File: src/rtl/button_press_decoder.sv
`default_nettype none
// ============================================================================
// button_press_decoder: synchronises and debounces a raw push-button and emits
// one-cycle press / release / long-press strobes.
// Optional long press: define BTN_LONG_PRESS_EN.
// Revision: 1.0
// ============================================================================
module button_press_decoder #(
    parameter int DEBOUNCE_CYCLES   = 500000,
    parameter int LONG_PRESS_CYCLES = 50000000
) (
    input  logic clk,
    input  logic rst_n,
    input  logic button_raw,
    output logic button_level,
    output logic press_pulse,
    output logic release_pulse,
    output logic long_press_pulse
);

    localparam int             DB_W    = $clog2(DEBOUNCE_CYCLES);
    localparam logic [DB_W-1:0] DB_LAST = DB_W'(DEBOUNCE_CYCLES - 1);

    typedef enum logic [1:0] {
        IDLE         = 2'd0,
        PRESS_WAIT   = 2'd1,
        HELD         = 2'd2,
        RELEASE_WAIT = 2'd3
    } state_t;

    state_t          state;
    logic [1:0]      sync_q;
    logic            btn_s;
    logic [DB_W-1:0] db_cnt;

    always_ff @(posedge clk or negedge rst_n) begin
        if (!rst_n) begin
            sync_q <= 2'b00;
        end else begin
            sync_q <= {sync_q[0], button_raw};
        end
    end

    assign btn_s = sync_q[1];

    always_ff @(posedge clk or negedge rst_n) begin
        if (!rst_n) begin
            state         <= IDLE;
            db_cnt        <= '0;
            button_level  <= 1'b0;
            press_pulse   <= 1'b0;
            release_pulse <= 1'b0;
        end else begin
            press_pulse   <= 1'b0;
            release_pulse <= 1'b0;
            case (state)
                IDLE: begin
                    if (btn_s) begin
                        state  <= PRESS_WAIT;
                        db_cnt <= '0;
                    end
                end
                PRESS_WAIT: begin
                    if (!btn_s) begin
                        state  <= IDLE;
                        db_cnt <= '0;
                    end else if (db_cnt == DB_LAST) begin
                        state        <= HELD;
                        press_pulse  <= 1'b1;
                        button_level <= 1'b1;
                    end else begin
                        db_cnt <= db_cnt + DB_W'(1);
                    end
                end
                HELD: begin
                    if (!btn_s) begin
                        state  <= RELEASE_WAIT;
                        db_cnt <= '0;
                    end
                end
                RELEASE_WAIT: begin
                    if (btn_s) begin
                        state <= HELD;
                    end else if (db_cnt == DB_LAST) begin
                        state         <= IDLE;
                        release_pulse <= 1'b1;
                        button_level  <= 1'b0;
                    end else begin
                        db_cnt <= db_cnt + DB_W'(1);
                    end
                end
                default: begin
                    state <= IDLE;
                end
            endcase
        end
    end

`ifdef BTN_LONG_PRESS_EN
    localparam int               HOLD_W    = $clog2(LONG_PRESS_CYCLES);
    localparam logic [HOLD_W-1:0] HOLD_LAST = HOLD_W'(LONG_PRESS_CYCLES - 1);

    logic [HOLD_W-1:0] hold_cnt;
    logic              long_flag;
    logic              release_now;

    // Suppress a long press on the very edge a release completes.
    assign release_now = (state == RELEASE_WAIT) && !btn_s && (db_cnt == DB_LAST);

    // Hold time keeps running through release bounces so the long press
    // stays exactly LONG_PRESS_CYCLES after the press strobe.
    always_ff @(posedge clk or negedge rst_n) begin
        if (!rst_n) begin
            hold_cnt         <= '0;
            long_flag        <= 1'b0;
            long_press_pulse <= 1'b0;
        end else begin
            long_press_pulse <= 1'b0;
            if (state == PRESS_WAIT) begin
                hold_cnt  <= '0;
                long_flag <= 1'b0;
            end else if (state == HELD || state == RELEASE_WAIT) begin
                if (hold_cnt != HOLD_LAST) begin
                    hold_cnt <= hold_cnt + HOLD_W'(1);
                end
                if (hold_cnt == HOLD_LAST && !long_flag && !release_now) begin
                    long_press_pulse <= 1'b1;
                    long_flag        <= 1'b1;
                end
            end
        end
    end
`else
    assign long_press_pulse = 1'b0;
`endif

endmodule
`default_nettype wire
File: config.mk
export PLATFORM = asap7
export DESIGN_NAME = button_press_decoder
export DESIGN_NICKNAME = d
export VERILOG_FILES = /design/src/rtl/button_press_decoder.sv
export SDC_FILE = /design/constraint.sdc
export NUM_CORES = 1
export LEC_CHECK = 0
export ABC_AREA = 1
export BUFFER_PORTS_ARGS = -buffer_cell BUFx3_ASAP7_75t_R
export CAP_MARGIN = 20
export CORE_ASPECT_RATIO = 0.8
export CORE_MARGIN = 1
export CORE_UTILIZATION = 62
export CORNER = BC
export DETAILED_ROUTE_END_ITERATION = 8
export GPL_TIMING_DRIVEN = 1
export PLACE_DENSITY = 0.82
export SLEW_MARGIN = 20
export SYNTH_ARGS = -nofsm -noshare
export SYNTH_HDL_FRONTEND = slang
export SYNTH_SLANG_ARGS = --single-unit
File: constraint.sdc
# times in ps, capacitances in fF
create_clock -name clk -period 230 [get_ports clk]
set_input_delay 23 -clock clk [delete_from_list [all_inputs] [get_ports clk]]
set_output_delay 23 -clock clk [all_outputs]
set_load 3 [all_outputs]
==> results of run 1 <==
worst register-to-register path, stage delays in order, from the launching register on:
cell and delay, ps:
DFFASRHQNx1 56, INVx1 18, NAND2x1 22, NAND2x2 24, NAND3x1 32, NOR2x2 20
AO21x1 21, NOR2x1 7
worst max path at each step:
stage / from / slack (ps) / depth (start not counted) / to
floorplan: state[0] / 38 / 8 / db_cnt[9]
global placement: state[0] / 27 / 7 / db_cnt[11]
detailed placement: state[0] / 25 / 7 / db_cnt[14]
CTS: state[0] / 22 / 7 / db_cnt[14]
global route: state[0] / 13 / 7 / db_cnt[16]
finish: state[0] / 20 / 7 / db_cnt[14]
cell usage in the layout, fill, tap and decap left out, types with 7 or more instances in the layout:
cell type     n
AND2x2       14
AND3x1        9
AO21x1        9
AOI21x1      10
BUFx2         8
BUFx3        10
DFFASRHQNx1  26
INVx1        32
NAND2x1      20
NAND3x1       9
NOR2x1       31
NOR3x1        7
OAI21x1      11
TIEHIx1      26
per-layer routing:
| metal | vias up | GRT usage | routed length (um) |
|---|---|---|---|
| M1 | 708 | - | - |
| M2 | 980 | 0.206 | 186 |
| M3 | 106 | 0.152 | 207 |
| M4 | 10 | 0.0193 | 44 |
| M5 | 0 | 0.0109 | 4 |
| M6 | 0 | 0 | 0 |
| M7 | - | 0 | 0 |
what timing repair did:
action / in CTS / in global routing
hold buffers: 5 / 0
endpoints found under the hold margin: 27 / 0
setup buffers: 0 / 0
cell type report:
class / instances / area (sq um) / share of cell area
Multi-Input combinational cell: 142 / 15.1 / 0.494
Sequential cell: 26 / 9.86 / 0.322
Inverter: 35 / 1.60 / 0.0523
Timing Repair Buffer: 15 / 1.24 / 0.0404
Tap cell: 42 / 1.22 / 0.0400
Tie cell: 27 / 1.18 / 0.0385
Clock buffer: 4 / 0.394 / 0.0128
logic make-up after synthesis:
group                     after synthesis  synth area share
and+or+nand+nor                       104             0.399
AOI/OAI and AO/OA                      37             0.150
DFF                                    26             0.361
other                                   2           0.00321
buffers and inverters                  42            0.0807
xor gates and xnor gates                1           0.00588
state kept, by name, indices dropped and copies added, names as in the netlist:
register and flops:
button_level 1, db_cnt 19, press_pulse 1, release_pulse 1, state 2, sync_q 2
metrics by stage:
step / std cells / hold slack, ps
global placement: 282 / 23.2
floorplan: 237 / 6.10
global route: 291 / 1.99
CTS: 291 / 1.14
finish: 291 / 0.743
detailed placement: 282 / 23.2
report_power, final:
part | internal, mW | total [mW] | switching, mW
Clock | 0.0375 | 0.0889 | 0.0514
Combinational | 0.0112 | 0.0354 | 0.0242
Sequential | 0.101 | 0.105 | 0.00395
==> flow_metrics.tcl, run 1 <==
set metrics [dict create \
    drt_iter0_drc 23 \
    synthArstFlopShare 1.00 \
    clk_pin_slew_worst_paths_ps 33 \
    max_freq_mhz 4750 \
    path_buf_inv 1 \
    gr-total-overflow 0 \
    route.vias.total 1804 \
    crit_chain "INVx1, NAND2x1, NAND2x2, NAND3x1, NOR2x2, AO21x1, NOR2x1" \
    hold_violations 0 \
    yosysMostFrequentCell "INVx1" \
    slew_headroom 0.841 \
    final_core_util 0.736 \
    drcViolationCount 0 \
    dr.pass1.iters 4 \
    fin_crit_sh 0.914 \
    fp.dieH_um 7.93 \
    r2r_setup_slack_ps 20 \
    critPathTopFamily "simple AND/OR/NAND/NOR gates" \
    start_kind "flop" \
    drive_gt1_frac 0.221 \
    grt_pass1_vias 1596 \
    ys_ff_latch 26 \
    setup_slack_ps 19.7 \
    std_cell_rows 21 \
    syn_inst 212 \
    setup_violations 0 \
    setup_tns_ps 0 \
    worst_slew_pin_slew_ps 50.7 \
    cts.sinks 26 \
    grt_pass1_wl_um 743 \
    required_ps 257 \
    synth_common_cells "32 x INVx1, 31 x NOR2x1, 26 x DFFASRHQNx1" \
    wl_per_cell_um 1.52 \
    antenna_left 0 \
    place.gp.congestion 0.518 \
    die_w_um 9.42 \
    root_buffer "BUFx2" \
    path_max_fanout 12 \
    clockBufferDepth 2 \
    yosysWarnings 1 \
    start_util 0.655 \
    crit_type "reg -> reg" \
    insertedDiodeCount 0 \
    synth_top_area_cell "DFFASRHQNx1" \
    power_mw 0.230 \
    ir_drop_uv 3500 \
    numCtsBuffers 3 \
    placed_area_sq_um 29.9 \
    final_max_slew_viol_count 0 \
    critPathArrivalTime_ps 238 \
    netlist.area_leader.share 0.361 \
    fillers 221 \
    clock_latency_ps 38 \
    io_pins 7 \
    design_area_sq_um 30.6 \
    drt_wl_total_um 443 \
    max_stage_delay_ps 56 \
    cts_tree "built" \
    final_nets 253 \
    end_kind "flop" \
    avgSynthCellArea_sq_um 0.129 \
    yosysSeqAreaShare 0.361 \
    r2r_start "state[0]" \
    core_area_sq_um 41.6 \
    yosysUniqueCellTypes 27 \
    status "finished, final reports clean" \
    die_area_sq_um 74.7 \
    viasPerCell 6.20 \
    grt_max_degree 16 \
    slowest_stage "DFFASRHQNx1" \
    portBuffers 5 \
    dpl.hpwl_um 354 \
    ctsResizeCount 0 \
    rsz0062_at_grt "false" \
    cap_violations 0 \
    htree_num_levels 1 \
    power_density_nw_per_um2 7490 \
    ys.flop_type "DFFASRHQNx1" \
    final.setup_skew_ps 4.15 \
    rr_worst_depth 7 \
    pre_cts_ws_ps 24.7 \
    holdCritPathClass "in -> async" \
    p_leak_nw 14.1 \
    r2r-end "db_cnt[14]" \
    synth_area_leaders "DFFASRHQNx1 36%, NOR2x1 9.9%, NAND2x1 6.4%, NAND3x1 5.3%, INVx1 5.1%" \
    grt_use_total 0.0800 \
    syn_area_sq_um 27.3 \
    layout_min_cycle_time_ps 210 \
    area_growth_pct 12.3 \
]
Note: power is estimated with default switching activity, not from simulation.
==> inputs of run 2 (changes only) <==
--- a/config.mk
+++ b/config.mk
@@ -6,15 +6,15 @@
 export NUM_CORES = 1
 export LEC_CHECK = 0
 export ABC_AREA = 1
-export BUFFER_PORTS_ARGS = -buffer_cell BUFx3_ASAP7_75t_R
 export CAP_MARGIN = 20
 export CORE_ASPECT_RATIO = 0.8
-export CORE_MARGIN = 1
-export CORE_UTILIZATION = 62
+export CORE_MARGIN = 1.2
+export CORE_UTILIZATION = 57
 export CORNER = BC
 export DETAILED_ROUTE_END_ITERATION = 8
+export DONT_BUFFER_PORTS = 1
 export GPL_TIMING_DRIVEN = 1
-export PLACE_DENSITY = 0.82
+export PLACE_DENSITY = 0.78
 export SLEW_MARGIN = 20
 export SYNTH_ARGS = -nofsm -noshare
 export SYNTH_HDL_FRONTEND = slang
==> constraint.sdc (replaced) <==
# times in ps, capacitances in fF
create_clock -name clk -period 180 [get_ports clk]
set_input_delay 18 -clock clk [delete_from_list [all_inputs] [get_ports clk]]
set_output_delay 18 -clock clk [all_outputs]
set_load 3 [all_outputs]
==> flow_metrics.tcl, run 2 (synthesis results as in run 1) <==
set metrics [dict create \
    status "finished, violations left" \
    violations "setup timing" \
    rsz0062_at_grt "true" \
    wl_m3_um 251 \
    drive_gt1_frac 0.337 \
    drt_wl_total_um 508 \
    final.setup_skew_ps 3.85 \
    dr.pass1.iters 3 \
    min_path_cells 4 \
    min_to "sync_q[0]" \
    path_max_fanout 6 \
    die_w_um 10.1 \
    r2r_setup_slack_ps -3 \
    drcViolationCount 0 \
    numCtsBuffers 3 \
    r2r-end "db_cnt[16]" \
    area_growth_pct 25.4 \
    pre_cts_ws_ps -0.452 \
    start_kind "flop" \
    largest-register "db_cnt" \
    core_area_sq_um 45.5 \
    crit_type "reg -> reg" \
    htree_num_levels 1 \
    r2r_start "db_cnt[4]" \
    dpl.hpwl_um 392 \
    cap_violations 0 \
    start_util 0.599 \
    cts.sinks 26 \
    most-common-layout-cells "36 x BUFx3, 30 x INVx1, 30 x NOR2x1" \
    setup_violations 4 \
    root_buffer "BUFx2" \
    max_freq_mhz 5470 \
    dp_cells 303 \
    clockBufferDepth 2 \
    critPathArrivalTime_ps 208 \
    fp.dieH_um 8.59 \
    final_core_util 0.751 \
    mostFrequentLayoutCell "BUFx3" \
    top_regs "db_cnt: 19 flops, state: 2 flops, sync_q: 2 flops" \
    power_density_nw_per_um2 8410 \
    clk_pin_slew_worst_paths_ps 34 \
    grt_max_degree 27 \
    power_mw 0.288 \
    wl_m4_um 52 \
    cts_tree "built" \
    drt_iter0_drc 13 \
    die_area_sq_um 87.1 \
    grt_pass1_vias 1744 \
    fin_crit_sh 1.01 \
    rr_worst_depth 7 \
    slew_headroom 0.745 \
    grt_pass1_wl_um 817 \
    antenna_left 0 \
    final_max_slew_viol_count 0 \
    holdCritPathClass "in -> reg" \
    largest_reg_flops 19 \
    insertedDiodeCount 0 \
    end_kind "flop" \
    viasPerCell 5.93 \
    portBuffers 0 \
    hold_violations 0 \
    finalNonFillerCells 326 \
    min-delay-start "button_raw" \
    p_leak_nw 18.9 \
    std_cell_rows 22 \
    clock_latency_ps 38 \
    final_nets 286 \
    setup_slack_ps -2.67 \
    worst_slew_pin_slew_ps 81.7 \
    layout_min_cycle_time_ps 183 \
    route.vias.total 1933 \
    place.gp.congestion 0.535 \
    gr-total-overflow 0 \
    required_ps 206 \
    setup_tns_ps -4.23 \
    wl_per_cell_um 1.56 \
    io_pins 7 \
    ir_drop_uv 4720 \
    grt_use_total 0.0736 \
    wl_m2_um 201 \
]
run 2: cell count changes in the layout (fill, tap and decap cells not counted), sizes merged:
cell	before	now
INV	35	36
BUF	19	51
run 2: final cells by class:
class / instances / area, sq um
Inverter: 35 / 1.63
Clock buffer: 3 / 0.219
Fill cell: 215 / 11.3
Sequential cell: 26 / 9.86
Clock inverter: 1 / 0.0729
Multi-Input combinational cell: 142 / 15.6
Timing Repair Buffer: 48 / 4.33
Tap cell: 44 / 1.28
Tie cell: 27 / 1.18
run 2: critical path, stage by stage (launching register included):
cell,delay (ps)
DFFASRHQNx1,56
NOR2x1,18
NAND2x1,18
NOR2x2,15
NAND3x2,16
NOR2x2,17
AO21x1,21
NOR2x1,7
run 2: layer usage:
metal	vias up	part of all wire	GRT usage
M6	0	0	0
M2	1048	0.40	0.183
M4	6	0.10	0.0181
M3	107	0.49	0.146
M5	0	0.0059	0.00810
M7	-	0	0
M1	772	-	-
run 2: repair_timing:
item,in CTS,in global routing
setup endpoints to repair,7,18
hold endpoints to repair,27,2
hold buffers,6,1
gates resized for setup,2,10
setup buffers,4,8
pin swaps,2,14
run 2: worst max path at each step:
stage	slack, ps	from	depth (start not counted)	end
after floorplan	-9	sync_q[1]	7	db_cnt[4]
after global placement	2	db_cnt[0]	8	db_cnt[12]
after detailed placement	-0.5	db_cnt[4]	7	db_cnt[16]
after CTS	-2	sync_q[1]	7	db_cnt[16]
after global routing	-7	db_cnt[4]	7	db_cnt[16]
final	-3	db_cnt[4]	7	db_cnt[16]
run 2: report_power, final:
group	switching, mW	total [mW]	leakage [nW]	internal, mW
sequential	0.00337	0.133	2.66	0.129
clock	0.0687	0.0950	0.179	0.0263
combinational	0.0361	0.0600	16.0	0.0239
total	0.108	0.288	18.9	0.180
run 2: through the flow:
stage | hold slack (ps) | cell area, sq um
2_1_floorplan | 1.10 | 28.4
3_3_place_gp | 1.57 | 31.7
3_5_place_dp | 1.56 | 31.7
4_1_cts | 0.591 | 33.0
5_1_grt | 9.53 | 34.2
6_report | 11.8 | 34.2
==> inputs of run 3 (changes only) <==
--- a/config.mk
+++ b/config.mk
@@ -7,14 +7,17 @@
 export LEC_CHECK = 0
 export ABC_AREA = 1
 export CAP_MARGIN = 20
+export CELL_PAD_IN_SITES_DETAIL_PLACEMENT = 1
+export CELL_PAD_IN_SITES_GLOBAL_PLACEMENT = 2
 export CORE_ASPECT_RATIO = 0.8
 export CORE_MARGIN = 1.2
-export CORE_UTILIZATION = 57
+export CORE_UTILIZATION = 38
 export CORNER = BC
+export CTS_CLUSTER_SIZE = 28
 export DETAILED_ROUTE_END_ITERATION = 8
 export DONT_BUFFER_PORTS = 1
 export GPL_TIMING_DRIVEN = 1
-export PLACE_DENSITY = 0.78
+export PLACE_DENSITY_LB_ADDON = 0.1
 export SLEW_MARGIN = 20
 export SYNTH_ARGS = -nofsm -noshare
 export SYNTH_HDL_FRONTEND = slang
==> flow_metrics.tcl, run 3 (synthesis results as in run 1) <==
set metrics [dict create \
    mostFrequentLayoutCell "BUFx3" \
    start_util 0.398 \
    die_area_sq_um 119 \
    numCtsBuffers 3 \
    viasPerCell 5.79 \
    die_w_um 11.9 \
    cts_tree "built" \
    gr-total-overflow 0 \
    clock_latency_ps 39 \
    end_kind "flop" \
    final_max_slew_viol_count 0 \
    core_area_sq_um 68.5 \
    wl_per_cell_um 1.71 \
    multi_input_area_sq_um 15.7 \
    fp.dieH_um 9.98 \
    grt_max_degree 25 \
    fin_crit_sh 1.02 \
    rsz0062_at_grt "true" \
    critPathArrivalTime_ps 212 \
    holdCritPathClass "in -> async" \
    largest_reg_flops 19 \
    final.setup_skew_ps 4.51 \
    max_freq_mhz 5440 \
    drive_gt1_frac 0.353 \
    dpl.hpwl_um 457 \
    final_core_util 0.513 \
    portBuffers 0 \
    worst_slew_pin_slew_ps 81.3 \
    p_leak_nw 19.4 \
    grt_pass1_vias 1944 \
    status "finished, violations left" \
    power_density_nw_per_um2 8950 \
    top_regs "db_cnt: 19 flops, state: 2 flops, sync_q: 2 flops" \
    place.gp.congestion 0.560 \
    violations "setup timing" \
    htree_num_levels 1 \
    std_cell_rows 27 \
    insertedDiodeCount 0 \
    root_buffer "BUFx2" \
    area_growth_pct 28.6 \
    final_nets 290 \
    wl_m2_um 256 \
    setup_slack_ps -3.92 \
    power_mw 0.314 \
    start_kind "flop" \
    drt_iter0_drc 36 \
    required_ps 208 \
    largest-register "db_cnt" \
    grt_pass1_wl_um 953 \
    wl_m4_um 24 \
    setup_violations 4 \
    dr.pass1.iters 3 \
    cts.sinks 26 \
    seq_area_sq_um 9.86 \
    cap_violations 0 \
    most-common-layout-cells "38 x BUFx3, 30 x INVx1, 30 x NOR2x1" \
    clockBufferDepth 2 \
    route.vias.total 1968 \
    slew_headroom 0.746 \
    wl_m3_um 294 \
    pre_cts_ws_ps -5.05 \
    drt_wl_total_um 581 \
    antenna_left 0 \
    path_max_fanout 6 \
    ir_drop_uv 4030 \
    clk_pin_slew_worst_paths_ps 33 \
    layout_min_cycle_time_ps 184 \
    whs_ps 7.31 \
    io_pins 7 \
    crit_type "reg -> reg" \
    drcViolationCount 0 \
    fillers 518 \
    grt_use_total 0.0633 \
    hold_violations 0 \
]
==> run 3: worst max-delay path, stage by stage (launching register included) <==
cell         delay [ps]
DFFASRHQNx1          57
XNOR2x2              33
NAND2x2              21
AND2x4               20
OAI21x1              13
INVx1                11
NAND2x1               8
AOI21x1               9
==> run 3: per-layer routing <==
metal	track usage	share of wire
M4	0.0137	0.041
M7	0	0
M6	0	0
M2	0.161	0.44
M3	0.125	0.51
M5	0.00603	0.010
==> run 3: stage by stage <==
step | cells | instance area (sq um) | setup TNS, ps
after floorplan | 237 | 28.4 | -53.6
after global placement | 318 | 32.5 | -7.88
after detailed placement | 318 | 32.5 | -17.8
after CTS | 333 | 33.9 | -17.3
after global routing | 340 | 35.1 | -69.1
final | 340 | 35.1 | -8.29
==> run 3: area by class of cell <==
class	count	area share
clock buffer	4	0.0112
tap	54	0.0449
multi-input combinational	142	0.448
sequential	26	0.281
inverter	35	0.0465
timing repair buffer	52	0.135
tie	27	0.0336
==> run 3: timing repair <==
action	CTS	global route
gates resized for setup	3	10
pin swaps	7	17
setup endpoints to repair	9	21
hold endpoints to repair	27	0
setup buffers	3	7
hold buffers	8	0
==> run 3: power by group <==
part / internal, mW / switching (mW)
clock network: 0.0480 / 0.0685
registers: 0.129 / 0.00355
logic: 0.0277 / 0.0369
total: 0.205 / 0.109
==> run 3: final timing paths <==
kind                       startpoint         end  slack, ps  cells after the start
max in group asynchronous       rst_n  db_cnt[17]        124                      4
min reg2reg                 sync_q[0]   sync_q[1]         32                      1
min in group clk           button_raw   sync_q[0]         11                      4
min                             rst_n   db_cnt[6]          7                      3
max reg2reg                 sync_q[1]   db_cnt[5]         -4                      7
max                         sync_q[1]   db_cnt[5]         -4                      7
